==> config.mk <==
export PLATFORM = asap7
export DESIGN_NAME = minibyte_io_ctrl
export DESIGN_NICKNAME = d
export VERILOG_FILES = /design/src/rtl/minibyte_io_pkg.sv /design/src/rtl/minibyte_uart_tx.sv /design/src/rtl/minibyte_io_ctrl.sv
export SDC_FILE = /design/constraint.sdc
export NUM_CORES = 1
export LEC_CHECK = 0
export ABC_AREA = 1
export BUFFER_PORTS_ARGS = -buffer_cell BUFx2_ASAP7_75t_R
export CORE_UTILIZATION = 39
export CORNER = TC
export CTS_BUF_LIST = BUFx4_ASAP7_75t_R BUFx8_ASAP7_75t_R
export CTS_CLUSTER_DIAMETER = 20
export CTS_CLUSTER_SIZE = 25
export DETAILED_ROUTE_END_ITERATION = 12
export PLACE_DENSITY = 0.59
export SYNTH_ARGS = -nofsm -noshare
export SYNTH_HDL_FRONTEND = slang
export SYNTH_SLANG_ARGS = --single-unit
==> constraint.sdc <==
# times in ps, capacitances in fF
create_clock -name clk_in -period 800 [get_ports clk_in]
set_clock_uncertainty 20 [all_clocks]
set_input_delay 240 -clock clk_in [delete_from_list [all_inputs] [get_ports clk_in]]
set_output_delay 240 -clock clk_in [all_outputs]
set_load 2 [all_outputs]
==> src/rtl/minibyte_io_pkg.sv <==
// Minibyte I/O peripheral package: register offsets, reset values,
// control/status bit positions and the serial TX state encoding.
package minibyte_io_pkg;

  localparam int unsigned DATA_W = 8;
  localparam int unsigned ADDR_W = 7;
  localparam int unsigned OFS_W  = 3;
  localparam int unsigned PS_W   = 7;
  localparam int unsigned CTL_W  = 5;

  // Register offsets within the 8-register window
  localparam logic [OFS_W-1:0] REG_GPIO_OUT = 3'd0;
  localparam logic [OFS_W-1:0] REG_GPIO_IN  = 3'd1;
  localparam logic [OFS_W-1:0] REG_TMR_CNT  = 3'd2;
  localparam logic [OFS_W-1:0] REG_TMR_RLD  = 3'd3;
  localparam logic [OFS_W-1:0] REG_TMR_CTL  = 3'd4;
  localparam logic [OFS_W-1:0] REG_STATUS   = 3'd5;
  localparam logic [OFS_W-1:0] REG_TX_DATA  = 3'd6;
  localparam logic [OFS_W-1:0] REG_TX_DIV   = 3'd7;

  // Reset values (TX_DIV comes from the top-level parameter)
  localparam logic [DATA_W-1:0] GPIO_OUT_RST = 8'h00;
  localparam logic [DATA_W-1:0] TMR_CNT_RST  = 8'h00;
  localparam logic [DATA_W-1:0] TMR_RLD_RST  = 8'hFF;
  localparam logic [DATA_W-1:0] TX_DATA_RST  = 8'h00;
  localparam logic [CTL_W-1:0]  TMR_CTL_RST  = 5'h00;

  // TMR_CTL bit positions
  localparam int unsigned CTL_EN_BIT = 0;
  localparam int unsigned CTL_PS_LSB = 1;
  localparam int unsigned CTL_IE_BIT = 4;

  // STATUS bit positions
  localparam int unsigned STAT_OVF_BIT  = 0;
  localparam int unsigned STAT_BUSY_BIT = 1;

  typedef enum logic [1:0] {
    IDLE  = 2'd0,
    START = 2'd1,
    DATA  = 2'd2,
    STOP  = 2'd3
  } tx_state_t;

  // Low 'ps' bits set: prescaler tick fires when these are all ones
  function automatic logic [PS_W-1:0] ps_mask(input logic [2:0] ps);
    return PS_W'((8'd1 << ps) - 8'd1);
  endfunction

endpackage

==> src/rtl/minibyte_uart_tx.sv <==
// 8N1 serial transmitter for the Minibyte I/O peripheral.
// Ports:
//   clk_in, rst_in (sync, active-high), ena_in (global hold)
//   start   : accept a frame (only honoured while idle)
//   data    : frame byte, must stay stable while busy
//   div     : bit period minus one, sampled at each bit start
//   busy    : frame in progress (state != IDLE)
//   tx      : registered serial line, idle high
module minibyte_uart_tx
  import minibyte_io_pkg::*;
(
  input  logic              clk_in,
  input  logic              rst_in,
  input  logic              ena_in,
  input  logic              start,
  input  logic [DATA_W-1:0] data,
  input  logic [DATA_W-1:0] div,
  output logic              busy,
  output logic              tx
);

  tx_state_t         state, state_nxt;
  logic [DATA_W-1:0] baud_cnt, baud_nxt;
  logic [2:0]        bit_idx, bit_nxt;
  logic              tx_nxt;
  logic              baud_done;

  assign baud_done = (baud_cnt == '0);
  assign busy      = (state != IDLE);

  // State, counters and line register
  always_ff @(posedge clk_in) begin
    if (rst_in) begin
      state    <= IDLE;
      baud_cnt <= '0;
      bit_idx  <= '0;
      tx       <= 1'b1;
    end else if (ena_in) begin
      state    <= state_nxt;
      baud_cnt <= baud_nxt;
      bit_idx  <= bit_nxt;
      tx       <= tx_nxt;
    end
  end

  // Next-state: baud counter reloads from div at every bit boundary
  always_comb begin
    state_nxt = state;
    baud_nxt  = baud_cnt;
    bit_nxt   = bit_idx;
    tx_nxt    = tx;
    case (state)
      IDLE: begin
        tx_nxt = 1'b1;
        if (start) begin
          state_nxt = START;
          baud_nxt  = div;
          tx_nxt    = 1'b0;
        end
      end
      START: begin
        if (baud_done) begin
          state_nxt = DATA;
          baud_nxt  = div;
          bit_nxt   = 3'd0;
          tx_nxt    = data[0];
        end else begin
          baud_nxt = DATA_W'(baud_cnt - 8'd1);
        end
      end
      DATA: begin
        if (baud_done) begin
          baud_nxt = div;
          if (bit_idx == 3'd7) begin
            state_nxt = STOP;
            tx_nxt    = 1'b1;
          end else begin
            bit_nxt = 3'(bit_idx + 3'd1);
            tx_nxt  = data[3'(bit_idx + 3'd1)];
          end
        end else begin
          baud_nxt = DATA_W'(baud_cnt - 8'd1);
        end
      end
      STOP: begin
        if (baud_done) begin
          state_nxt = IDLE;
          tx_nxt    = 1'b1;
        end else begin
          baud_nxt = DATA_W'(baud_cnt - 8'd1);
        end
      end
      default: begin
        state_nxt = IDLE;
        tx_nxt    = 1'b1;
      end
    endcase
  end

endmodule

==> src/rtl/minibyte_io_ctrl.sv <==
// Minibyte memory-mapped I/O peripheral: 8-register window with GPIO out,
// synchronised GPIO in, reloadable 8-bit timer with IRQ, and 8N1 TX.
// Ports:
//   clk_in, rst_in (sync, active-high), ena_in (global hold)
//   addr_in/data_in/we_in : CPU bus
//   data_out, hit_out     : combinational read data / window decode
//   gpio_out, gpio_in     : GPIO latch out, asynchronous inputs
//   tx_out                : serial line, idle high
//   irq_out               : timer overflow interrupt (ovf & ie)
module minibyte_io_ctrl
  import minibyte_io_pkg::*;
#(
  parameter logic [ADDR_W-1:0] BASE_ADDR  = 7'h78,
  parameter logic [DATA_W-1:0] TX_DIV_RST = 8'h0F
) (
  input  logic              clk_in,
  input  logic              rst_in,
  input  logic              ena_in,
  input  logic [ADDR_W-1:0] addr_in,
  input  logic [DATA_W-1:0] data_in,
  input  logic              we_in,
  output logic [DATA_W-1:0] data_out,
  output logic              hit_out,
  output logic [DATA_W-1:0] gpio_out,
  input  logic [DATA_W-1:0] gpio_in,
  output logic              tx_out,
  output logic              irq_out
);

  logic [OFS_W-1:0]  offset;
  logic              wr;
  logic [DATA_W-1:0] gpio_meta, gpio_sync;
  logic [DATA_W-1:0] tmr_cnt, tmr_cnt_nxt;
  logic [DATA_W-1:0] tmr_rld;
  logic [CTL_W-1:0]  tmr_ctl;
  logic [PS_W-1:0]   prescaler;
  logic [PS_W-1:0]   tick_mask;
  logic              tmr_en, tmr_ie, tick, ovf, ovf_set, ovf_nxt;
  logic [DATA_W-1:0] tx_data, tx_div;
  logic              tx_start, tx_busy;

  // Window decode and qualified write strobe
  assign offset  = addr_in[OFS_W-1:0];
  assign hit_out = (addr_in[ADDR_W-1:OFS_W] == BASE_ADDR[ADDR_W-1:OFS_W]);
  assign wr      = we_in & hit_out & ena_in;

  assign tmr_en    = tmr_ctl[CTL_EN_BIT];
  assign tmr_ie    = tmr_ctl[CTL_IE_BIT];
  assign tick_mask = ps_mask(tmr_ctl[CTL_PS_LSB +: 3]);
  assign tick      = tmr_en & ((prescaler & tick_mask) == tick_mask);
  assign ovf_set   = tick & (tmr_cnt == 8'hFF);
  assign irq_out   = ovf & tmr_ie;

  // A TX_DATA write while busy is dropped entirely
  assign tx_start = wr & (offset == REG_TX_DATA) & ~tx_busy;

  // Timer count: an RLD write overrides the tick on the same edge
  always_comb begin
    tmr_cnt_nxt = tmr_cnt;
    if (tick) begin
      tmr_cnt_nxt = ovf_set ? tmr_rld : DATA_W'(tmr_cnt + 8'd1);
    end
    if (wr && (offset == REG_TMR_RLD)) begin
      tmr_cnt_nxt = data_in;
    end
  end

  // Sticky overflow: a set on the same edge beats the W1C
  always_comb begin
    ovf_nxt = ovf;
    if (wr && (offset == REG_STATUS) && data_in[STAT_OVF_BIT]) begin
      ovf_nxt = 1'b0;
    end
    if (ovf_set) begin
      ovf_nxt = 1'b1;
    end
  end

  // Register bank, timer and GPIO synchroniser
  always_ff @(posedge clk_in) begin
    if (rst_in) begin
      gpio_out  <= GPIO_OUT_RST;
      gpio_meta <= '0;
      gpio_sync <= '0;
      tmr_cnt   <= TMR_CNT_RST;
      tmr_rld   <= TMR_RLD_RST;
      tmr_ctl   <= TMR_CTL_RST;
      prescaler <= '0;
      ovf       <= 1'b0;
      tx_data   <= TX_DATA_RST;
      tx_div    <= TX_DIV_RST;
    end else if (ena_in) begin
      gpio_meta <= gpio_in;
      gpio_sync <= gpio_meta;
      prescaler <= tmr_en ? PS_W'(prescaler + 7'd1) : '0;
      tmr_cnt   <= tmr_cnt_nxt;
      ovf       <= ovf_nxt;
      if (wr && (offset == REG_GPIO_OUT)) gpio_out <= data_in;
      if (wr && (offset == REG_TMR_RLD))  tmr_rld  <= data_in;
      if (wr && (offset == REG_TMR_CTL))  tmr_ctl  <= data_in[CTL_W-1:0];
      if (wr && (offset == REG_TX_DIV))   tx_div   <= data_in;
      if (tx_start)                       tx_data  <= data_in;
    end
  end

  // Read mux; zero outside the window
  always_comb begin
    data_out = '0;
    if (hit_out) begin
      case (offset)
        REG_GPIO_OUT: data_out = gpio_out;
        REG_GPIO_IN:  data_out = gpio_sync;
        REG_TMR_CNT:  data_out = tmr_cnt;
        REG_TMR_RLD:  data_out = tmr_rld;
        REG_TMR_CTL:  data_out = DATA_W'(tmr_ctl);
        REG_STATUS:   data_out = {6'b0, tx_busy, ovf};
        REG_TX_DATA:  data_out = tx_data;
        REG_TX_DIV:   data_out = tx_div;
        default:      data_out = '0;
      endcase
    end
  end

  minibyte_uart_tx u_uart_tx (
    .clk_in (clk_in),
    .rst_in (rst_in),
    .ena_in (ena_in),
    .start  (tx_start),
    .data   (tx_data),
    .div    (tx_div),
    .busy   (tx_busy),
    .tx     (tx_out)
  );

endmodule

Word-level counts from Yosys, hierarchy flattened
Index checks and enable logic that the tools add are counted.
Cells by class
  $add $sub $neg: 5
  multiply operators: 0
  div/mod/pow operators: 0
  order comparisons: 1
  eq/ne operators: 21
  shift operators: 1
  multiplexer cells: 30
  bitwise gates (word level): 9
  reductions and logical operators: 25
Operators by type and width (number)
  8-bit one-hot mux with 8 select lines: 1
  8-bit two-way mux: 7
  8-bit one-hot mux with 3 select lines: 1
  3-bit == test, second input constant: 5
  2-bit AND reduction: 7
  2-bit two-way mux: 5
  3-bit two-way mux: 3
  8-bit by 1-bit adder with 8-bit output, second input constant: 1
  8-bit == test, second input constant: 1
  8-bit zero test: 1
  1-bit two-way mux: 8
  2-bit by 1-bit != test with 1-bit output, second input constant: 4
  2-bit one-hot mux with 4 select lines: 1
  2-bit nonzero test: 4
  8-bit by 1-bit subtractor with 8-bit output, second input constant: 1
  7-bit by 1-bit adder with 7-bit output, second input constant: 1
  1-bit bitwise AND: 7
  7-bit bitwise AND: 1
  7-bit == test: 1
  7-bit two-way mux: 1
  1-bit by 3-bit << shifter with 7-bit output, first input constant: 1
  7-bit by 1-bit subtractor with 7-bit output, second input constant: 1
  3-bit by 2-bit == test with 1-bit output, second input constant: 2
  1-bit logical AND: 6
  18 further kinds: 21
Storage, ports and cells
  register bits: 83
  bits in latches: 0
  memory bits (writable): 0
  bits in read-only memories: 0
  bits of input ports: 27
  output and inout bits: 19
  word-level logic and storage cells: 106
  memories: 0

Logic depth before layout (Yosys ltp)
Gate-level depths: netlist of run 1.
  word-level depth: 9
  mapped depth: 11
  gate-level depth less buffers: 10

Modules after synthesis
Synthesis of run 1 repeated with hierarchy kept, for this count alone.
Unflattened totals
  cell total of the unflattened synthesis: 621
  area total of the unflattened synthesis: 74.343 um^2
By module, submodules not included
  minibyte_io_ctrl: times used 1, cells each 472, area an instance 57.460 um^2, sequential area each 20.120 um^2
  minibyte_uart_tx: times used 1, cells each 149, area an instance 16.884 um^2, sequential area each 4.082 um^2

Worst setup path before layout of run 1
Ideal clock, no wire load.
  path kind: input-to-output
  start point: input addr_in[2]
  end point: output data_out[6]
  arrival: 414.5 ps
  required time: 540.0 ps
  path slack: 125.5 ps
  stages on the path: 6
  path through: INVx2 -> AND3x1 -> INVx1 -> OA22x2 -> OA211x2 -> AOI21x1
On the way
  word-level cells in the longest chain between the ends: 3
  elaborated cells between the ends (all ways): 10
  classes of those cells: eq/ne: 7; mux: 2; reduce/logical: 1
RTL lines
  start, declared: line minibyte_io_ctrl.sv:19  | input logic [ADDR_W-1:0] addr_in,
  3-bit == test, or another cell as far along: line minibyte_io_ctrl.sv:110  | case (offset)
  8-bit one-hot mux with 8 select lines *: line minibyte_io_ctrl.sv:110
  8-bit two-way mux *: line minibyte_io_ctrl.sv:109  | if (hit_out) begin
  end, declared: line minibyte_io_ctrl.sv:22  | output logic [DATA_W-1:0] data_out,
Mark *: on every way between the ends. The rest lies on a longest branch, timed or not.

Worst setup path after layout of run 1
Ends and elaborated chain as after synthesis.

==> metrics.md, run 1 <==
| Metric | Value |
|---|---|
| Core area | 177 µm² |
| Yosys warns | 1 |
| Period utilisation layout | 0.923 |
| Setup CP Type | in -> out |
| Worst setup path endpoint | data_out[6] |
| Critical-path maximum fanout | 9 |
| Number of cells on the critical path | 8 |
| Avg Cell Area, Syn | 0.124 µm² |
| Total GRT Usage | 0.0803 |
| Site row count | 49 |
| TNS Setup | 0 ps |
| Root buffer cell | BUFx4 |
| Chip Height | 15.4 µm |
| Die ar. | 239 µm² |
| Initial Util | 0.398 |
| Slew @ Worst Pin | 174 ps |
| Vias in the first global route | 4672 |
| Critical path buffers and inverters | 4 |
| PwrDens | 2840 nW/µm² |
| First-pass GRT wire length | 2430 µm |
| Sequential area share after synthesis | 0.343 |
| CTS sink cnt | 83 |
| R2R Path End | tmr_cnt[1] |
| Top_reg_cell synth | DFFHQNx1 |
| CP most frequent cell | BUFx2 |
| Status | finished clean |
| Area Overhead vs Synth | 8.00% |
| VDD IR-drop max | 0.000829 V |
| H-tree depth | 3 |
| Pre-Repair DR Iteration Count | 4 |
| Routed wire length per instance | 2.19 µm |
| R2R depth | 9 |
| Post-DR vias/cell | 7.22 |
| Setup crit start | addr_in[2] |
| Die Span X | 15.4 µm |
| Number of I/O port buffers | 45 |
| Largest net degree at the start of global routing | 36 |
| MaxCap Viol Count | 0 |
| Num ports | 46 |
| CTS tree | built |
| Hold-fix buffers at CTS | 0 |
| Crit start category | input pin |
| Delay-heaviest family, CP | buffers and inverters |
| Hold_sp | gpio_meta[2] |
| Commonest cells after routing, fill and taps aside | DFFHQNx1, INVx1, NAND2x1 |
| Netlist cell types | 39 |
| RSZ-0062 raised after global routing | no |
| Post-CTS Setup Inserts | 0 |
| Setup slack, reg-to-reg | 423 ps |
| DP Worst Slack | 63.4 ps |
| Commonest non-fill, non-tap cell in the layout | DFFHQNx1 |
| DRT iter0 DRCs | 125 |
| Arr. time, crit path | 479 ps |
| Final wirelength | 1550 µm |
| GP Congestion | 0.626 |
| DP HPWL | 1180 µm |
| CP peak stage delay | 53 ps |
| Worst-path clk slew | 24 ps |
| Crit-path slowest cell | AND3x1 |
| Worst path cell trace | BUFx2 > INVx2 > AND3x1 > INVx1 > OA22x2 > OA211x2 > AOI21x1 > BUFx2 |
| Final net count | 630 |
| CTS Buf Count | 9 |
| Fmax | 1.35 GHz |
| Synth Register Bits | 83 |
| Minimum period implied by the final worst setup slack | 739 ps |
| Syn Inst Count | 568 |
| Worst-Skew Late Latency | 65 ps |
| GRT overflow | 0 |
| # diodes | 0 |
| Max-slew violations | 0 |
| Total number of vias | 5100 |
| Max Root-Sink Buffers | 2 |
| R2R Path Start | tmr_ctl[2] |
| # setup viols final | 0 |
| Post-route ant nets | 0 |
| Synthesized netlist net count | 595 |
| Min-delay worst type | reg -> reg |
| CP endpoint kind | output port |
| DRC violations left | 0 |
| Mapped Area | 70.5 µm² |
| Async SR Flop Fraction | 0 |
| Pleak | 69.6 nW |
| Rel. slew slack | 0.455 |
| Post_cts resized | 0 |
| Fraction of layout cells with a size suffix above 1 | 0.262 |
| Setup ws final | 61.5 ps |
| Critical path required time | 540 ps |
| Final Hold Viols | 0 |
per-stage QoR:
stage	total power [mW]	instance area, µm²	cells	utilization	hold slack, ps
2_1_floorplan	0.145	70.5	568	-	32.4
3_3_place_gp	0.150	74.6	690	0.421	33.3
3_5_place_dp	0.150	74.6	690	0.421	33.2
4_1_cts	0.218	76.2	706	0.430	31.2
5_1_grt	0.222	76.2	706	0.430	32.3
6_report	0.216	76.2	706	0.430	31.3
sequential cells by signal, summed over array words and instances (netlist names):
register,cells
gpio_meta,8
gpio_out,8
gpio_sync,8
tmr_cnt,8
tmr_rld,8
tx_data,8
tx_div,8
u_uart_tx.baud_cnt,8
prescaler,7
tmr_ctl,5
u_uart_tx.bit_idx,3
u_uart_tx.state,2
ovf,1
u_uart_tx.tx,1
power breakdown:
group	total [mW]	internal [mW]	switching [mW]
combinational	0.0195	0.00748	0.0120
clock	0.0714	0.0287	0.0427
sequential	0.126	0.124	0.00149
cells by family after synthesis:
logic type      count (synthesis)  synth area share
simple gates                  175             0.240
flops                          83             0.343
xor+xnor                       13            0.0296
buf+inv                       109            0.0870
compound gates                188             0.301
cell type report:
| class | count | area, µm² |
|---|---|---|
| clock buffer | 11 | 1.20 |
| clock inverter | 5 | 0.335 |
| fill | 908 | 101 |
| inverter | 85 | 3.85 |
| multi-input combinational | 376 | 40.2 |
| sequential | 83 | 24.2 |
| tap | 98 | 2.86 |
| timing repair buffer | 48 | 3.54 |
cells in the mapped netlist (3+ instances only):
cell,instances,area share
DFFHQNx1,83,0.34
INVx1,77,0.048
NAND2x1,71,0.088
AOI21x1,52,0.086
AO21x1,42,0.052
OA211x2,35,0.058
NOR2x1,31,0.038
OAI21x1,25,0.041
AND3x1,20,0.025
OR3x1,19,0.024
OA21x2,16,0.023
BUFx2,13,0.013
XOR2x2,11,0.025
AND2x2,8,0.0099
INVx2,7,0.0058
BUFx6f,6,0.012
NOR3x1,5,0.011
OR4x1,5,0.0072
AOI22x1,4,0.0083
BUFx3,4,0.0050
NAND2x2,4,0.0083
NOR2x2,4,0.0083
AO221x1,3,0.0062
layer usage:
metal,part of all wire,GRT usage,vias up,wire length [µm]
M7,0,0,-,0
M6,0,0,0,0
M5,0.038,0.0290,2,59
M4,0.087,0.0204,51,134
M3,0.49,0.157,266,754
M2,0.39,0.185,2805,599
M1,-,-,1976,-
how the worst min path moves through the flow:
stage	end	slack (ps)	cells past startpoint
floorplan	gpio_sync[0]	32	1
global placement	gpio_sync[0]	33	1
detailed placement	gpio_sync[3]	33	1
CTS	gpio_sync[2]	31	1
global route	gpio_sync[2]	32	1
finish	gpio_sync[2]	31	1
worst register-to-register path, stage delays in order, from the launching register on:
cell and delay [ps]:
DFFHQNx1 64, INVx1 23, AO21x1 29, NAND2x1 11, AND3x1 28, NAND2x1 21
AOI21x1 77, INVx1 46, AO21x1 34, NOR2x1 12
Power figures use the tool's default switching activity.
==> run 2: changes to the inputs <==
==> constraint.sdc (replaced) <==
# times in ps, capacitances in fF
create_clock -name clk_in -period 800 [get_ports clk_in]
set_clock_uncertainty 20 [all_clocks]
set_input_delay 80 -clock clk_in [delete_from_list [all_inputs] [get_ports clk_in]]
set_output_delay 80 -clock clk_in [all_outputs]
set_load 2 [all_outputs]
==> metrics.md, run 2 (same netlist as run 1, synthesis figures left out) <==
| Metric | Value |
|---|---|
| Worst-path clk slew | 28 ps (was 24 ps) |
| Status | finished clean (unchanged) |
| VDD IR-drop max | 0.000758 V (was 0.000829 V) |
| CP most frequent cell | BUFx2 (unchanged) |
| CP peak stage delay | 54 ps (was 53 ps) |
| Initial Util | 0.398 (unchanged) |
| Fmax | 2.37 GHz (was 1.35 GHz) |
| DP Worst Slack | 308 ps (was 63.4 ps) |
| Post-DR vias/cell | 7.14 (was 7.22) |
| Worst-Skew Late Latency | 66 ps (was 65 ps) |
| GRT overflow | 0 (unchanged) |
| Vias in the first global route | 4598 (was 4672) |
| Final Util | 0.429 (was 0.430) |
| Final net count | 628 (was 630) |
| Post-DP Area | 74.5 µm² (was 74.6 µm²) |
| Total GRT Usage | 0.0787 (was 0.0803) |
| Worst path cell trace | BUFx2 > INVx2 > AND3x1 > INVx1 > OA22x2 > OA211x2 > AOI21x1 > BUFx2 (unchanged) |
| Crit start category | input pin (unchanged) |
| Hold-fix buffers at CTS | 0 (unchanged) |
| Placed Cells | 688 (was 690) |
| Setup ws final | 377 ps (was 61.5 ps) |
| RSZ-0062 raised after global routing | no (unchanged) |
| Die Span X | 15.4 µm (unchanged) |
| Max-slew violations | 0 (unchanged) |
| GRT busiest layer | M2 (unchanged) |
| DP HPWL | 1180 µm (about the same) |
| Critical-path maximum fanout | 9 (unchanged) |
| Post-route ant nets | 0 (unchanged) |
| Post_cts resized | 0 (unchanged) |
| First-pass GRT wire length | 2370 µm (was 2430 µm) |
| Number of I/O port buffers | 45 (unchanged) |
| Hold slack | 19.3 ps (was 31.3 ps) |
| Crit-path slowest cell | AND3x1 (unchanged) |
| Final wirelength | 1530 µm (was 1550 µm) |
| Area Overhead vs Synth | 7.79% (was 8.00%) |
| Total number of vias | 5029 (was 5100) |
| Core area | 177 µm² (unchanged) |
| Fraction of layout cells with a size suffix above 1 | 0.259 (was 0.262) |
| # diodes | 0 (unchanged) |
| M3 layer usage reported by global route | 0.156 (was 0.157) |
| Rel. slew slack | 0.341 (was 0.455) |
| Critical path required time | 700 ps (was 540 ps) |
| GRT M2 Usage | 0.183 (was 0.185) |
| Tot Pwr | 0.218 mW (was 0.216 mW) |
| Post-CTS Setup Inserts | 0 (unchanged) |
| Pre-Repair DR Iteration Count | 4 (unchanged) |
| Delay-heaviest family, CP | buffers and inverters (unchanged) |
| Final Hold Viols | 0 (unchanged) |
| CP endpoint kind | output port (unchanged) |
| DRT iter0 DRCs | 74 (was 125) |
| Min-delay worst type | in -> reg (was reg -> reg) |
| Final instance area | 76.0 µm² (was 76.2 µm²) |
| Num ports | 46 (unchanged) |
| Non-Filler Instances | 704 (was 706) |
| Pleak | 69.4 nW (was 69.6 nW) |
| Period utilisation layout | 0.528 (was 0.923) |
| Fillers | 943 (was 908) |
| MaxCap Viol Count | 0 (unchanged) |
| Root buffer cell | BUFx4 (unchanged) |
| PwrDens | 2860 nW/µm² (was 2840 nW/µm²) |
| Critical path buffers and inverters | 4 (unchanged) |
| Commonest cells after routing, fill and taps aside | DFFHQNx1, INVx1, NAND2x1 (unchanged) |
| Site row count | 49 (unchanged) |
| TNS Setup | 0 ps (unchanged) |
| Arr. time, crit path | 323 ps (was 479 ps) |
| Largest net degree at the start of global routing | 36 (unchanged) |
| Routed wire length per instance | 2.17 µm (was 2.19 µm) |
| # setup viols final | 0 (unchanged) |
| DRC violations left | 0 (unchanged) |
| M4 Use GR | 0.0166 (was 0.0204) |
| Chip Height | 15.4 µm (unchanged) |
| GP Congestion | 0.622 (was 0.626) |
| Die ar. | 239 µm² (unchanged) |
| Max Root-Sink Buffers | 2 (unchanged) |
| Slew @ Worst Pin | 211 ps (was 174 ps) |
| Minimum period implied by the final worst setup slack | 423 ps (was 739 ps) |
| H-tree depth | 3 (unchanged) |
| CTS Buf Count | 9 (unchanged) |
| Setup CP Type | in -> out (unchanged) |
| Commonest non-fill, non-tap cell in the layout | DFFHQNx1 (unchanged) |
| CTS sink cnt | 83 (unchanged) |
| CTS tree | built (unchanged) |
[run 2: changes by cell type in the layout (fill, tap and decap cells not counted), sizes merged]
cell	delta
INV	+2
BUF	-4
[run 2: cell type report]
type,count,area [µm²],share of cell area
Tap cell,98,2.86,0.0376
Multi-Input combinational cell,376,40.2,0.529
Inverter,85,3.85,0.0506
Sequential cell,83,24.2,0.318
Clock buffer,9,0.919,0.0121
Timing Repair Buffer,46,3.37,0.0443
Clock inverter,7,0.642,0.00844
[run 2: routing by layer]
layer  wire length (µm)  part of all wire
M7                    0                 0
M6                    0                 0
M5                   53             0.035
M4                  104             0.068
M3                  748              0.49
M2                  623              0.41
[run 2: final timing paths]
check,startpoint,end,slack (ps),depth (start not counted)
max,addr_in[2],data_out[6],377,8
min,data_in[6],tx_div[6],19,2
max reg2reg,tmr_ctl[2],tmr_cnt[3],427,9
min reg2reg,gpio_meta[6],gpio_sync[6],33,1
[run 2: where the power goes]
| group | internal [mW] | switching (mW) |
|---|---|---|
| sequential | 0.124 | 0.00144 |
| clock | 0.0250 | 0.0478 |
| combinational | 0.00736 | 0.0119 |
| total | 0.156 | 0.0612 |
==> run 3: changes to the inputs <==
==> constraint.sdc (replaced) <==
# times in ps, capacitances in fF
create_clock -name clk_in -period 400 [get_ports clk_in]
set_clock_uncertainty 20 [all_clocks]
set_input_delay 40 -clock clk_in [delete_from_list [all_inputs] [get_ports clk_in]]
set_output_delay 40 -clock clk_in [all_outputs]
set_load 2 [all_outputs]
==> metrics.md, run 3 (same netlist as run 1, synthesis figures left out) <==
| Metric | Value |
|---|---|
| Initial Util | 0.398 (unchanged) |
| Worst setup path endpoint | data_out[6] (unchanged) |
| Crit start category | input pin (unchanged) |
| MaxCap Viol Count | 0 (unchanged) |
| CTS sink cnt | 83 (unchanged) |
| Num ports | 46 (unchanged) |
| Die ar. | 239 µm² (unchanged) |
| Fraction of layout cells with a size suffix above 1 | 0.297 (was 0.259) |
| M4 wire len | 120 µm (was 104 µm) |
| Minimum period implied by the final worst setup slack | 342 ps |
| Pleak | 72.3 nW (was 69.4 nW) |
| Site row count | 49 (unchanged) |
| Int Pwr | 0.316 mW (was 0.156 mW) |
| Final Hold Viols | 0 (unchanged) |
| # setup viols final | 0 (unchanged) |
| Final wirelength | 1560 µm (was 1530 µm) |
| GRT overflow | 0 (unchanged) |
| CP endpoint kind | output port (unchanged) |
| Commonest non-fill, non-tap cell in the layout | DFFHQNx1 (unchanged) |
| Power share of the combinational group | 0.100 (was 0.089) |
| Post-route ant nets | 0 (unchanged) |
| Fmax | 2.92 GHz |
| RSZ-0062 raised after global routing | no (unchanged) |
| First-pass GRT wire length | 2450 µm (was 2370 µm) |
| Rel. slew slack | 0.586 (was 0.341) |
| Psw | 0.124 mW (was 0.0612 mW) |
| DR WL M3 | 772 µm (was 748 µm) |
| Fillers | 946 (was 943) |
| Seq. cell area | 24.2 µm² (unchanged) |
| Total GRT Usage | 0.0810 (was 0.0787) |
| Area Overhead vs Synth | 11.4% (was 7.79%) |
| Sequential Power Share | 0.569 (was 0.577) |
| Multi-input combinational cell area | 40.2 µm² (unchanged) |
| Final net count | 661 (was 628) |
| Total number of vias | 5133 (was 5029) |
| Chip Height | 15.4 µm (unchanged) |
| DP HPWL | 1200 µm (was 1180 µm) |
| Post-CTS Setup Inserts | 0 (unchanged) |
| Slew @ Worst Pin | 133 ps (was 211 ps) |
| Core area | 177 µm² (unchanged) |
| Hold-fix buffers at CTS | 26 (was 0) |
| TNS Setup | 0 ps (unchanged) |
| Critical-path maximum fanout | 9 (unchanged) |
| DRT iter0 DRCs | 89 (was 74) |
| Setup crit start | addr_in[2] (unchanged) |
| VDD IR-drop max | 0.00169 V (was 0.000758 V) |
| WL M2 | 614 µm (was 623 µm) |
| GP Congestion | 0.610 (was 0.622) |
| Routed wire length per instance | 2.12 µm (was 2.17 µm) |
| Worst-Skew Late Latency | 66 ps (about the same) |
| Clk pwr share | 0.331 (was 0.335) |
| Worst-path clk slew | 27 ps (was 28 ps) |
| Largest net degree at the start of global routing | 35 (was 36) |
| Setup CP Type | in -> out (unchanged) |
| Root buffer cell | BUFx4 (unchanged) |
| Arr. time, crit path | 282 ps (was 323 ps) |
| CTS Buf Count | 9 (unchanged) |
| Pre-Repair DR Iteration Count | 4 (unchanged) |
| Period utilisation layout | 0.855 |
| Switch share | 0.282 (was 0.281) |
| PwrDens | 5610 nW/µm² (was 2860 nW/µm²) |
| Min-delay worst type | in -> reg (unchanged) |
| Vias in the first global route | 4759 (was 4598) |
| Critical path required time | 340 ps (was 700 ps) |
| Post_cts resized | 0 (unchanged) |
| R2R depth | 7 (was 9) |
| Commonest cells after routing, fill and taps aside | DFFHQNx1, INVx1, BUFx2 (was DFFHQNx1, INVx1, NAND2x1) |
| R2R Path End | u_uart_tx.baud_cnt[4] (was tmr_cnt[3]) |
| H-tree depth | 3 (unchanged) |
| Post-DR vias/cell | 6.96 (was 7.14) |
| Number of I/O port buffers | 45 (unchanged) |
| R2R Path Start | u_uart_tx.baud_cnt[1] (was tmr_ctl[2]) |
| Setup slack, reg-to-reg | 63 ps (was 427 ps) |
| DRC violations left | 0 (unchanged) |
| # diodes | 0 (unchanged) |
| Status | finished clean (unchanged) |
| Hold slack | 3.89 ps (was 19.3 ps) |
| Max-slew violations | 0 (unchanged) |
| Die Span X | 15.4 µm (unchanged) |
| CTS tree | built (unchanged) |
| Max Root-Sink Buffers | 2 (unchanged) |
[run 3: cell count changes in the layout (fill, tap and decap cells not counted), sizes merged]
cell and delta:
BUF +33
[run 3: worst min path at each step]
stage            startpoint            to  slack (ps)  cells after the start
6_report         data_in[5]    tx_data[5]           4                      3
5_1_grt          data_in[5]    tx_data[5]         0.8                      3
4_1_cts          data_in[7]    tx_data[7]         0.4                      3
3_5_place_dp   gpio_meta[0]  gpio_sync[0]          34                      1
3_3_place_gp   gpio_meta[2]  gpio_sync[2]          33                      1
2_1_floorplan    data_in[4]     tx_div[4]          31                      1
[run 3: power groups by stage]
stage	Combinational [mW]	Sequential, mW	Clock [mW]
2_1_floorplan	0.0295	0.261	0
3_3_place_gp	0.0393	0.262	0
3_5_place_dp	0.0396	0.262	0
4_1_cts	0.0440	0.251	0.148
5_1_grt	0.0461	0.251	0.156
6_report	0.0441	0.251	0.146
[run 3: through the flow]
step                      power (mW)  worst slack [ps]  utilization  instances  cell area (µm²)
after floorplan                0.291              93.7            -        568             70.5
after global placement         0.301              66.1        0.424        694             75.1
after detailed placement       0.301              62.3        0.424        694             75.1
after CTS                      0.443              59.1        0.443        736             78.5
after global routing           0.453              50.7        0.444        737             78.6
final                          0.441              58.0        0.444        737             78.6
[run 3: critical path, cell delays in order]
cell	delay, ps
BUFx2	22
INVx2	21
AND3x1	55
INVx1	34
OA22x2	35
OA211x2	36
AOI21x1	12
BUFx2	25
[run 3: cell type report]
class | count | share of cell area
Multi-Input combinational cell | 376 | 0.512
Sequential cell | 83 | 0.308
Inverter | 85 | 0.0490
Tap cell | 98 | 0.0364
Timing Repair Buffer | 79 | 0.0753
Clock buffer | 9 | 0.0117
Clock inverter | 7 | 0.00816
[run 3: metal layers]
metal	track usage	up-vias	share of wire
M1	-	2038	-
M2	0.183	2778	0.39
M3	0.165	270	0.50
M4	0.0179	47	0.077
M5	0.0280	0	0.033
M6	0	0	0
M7	0	-	0
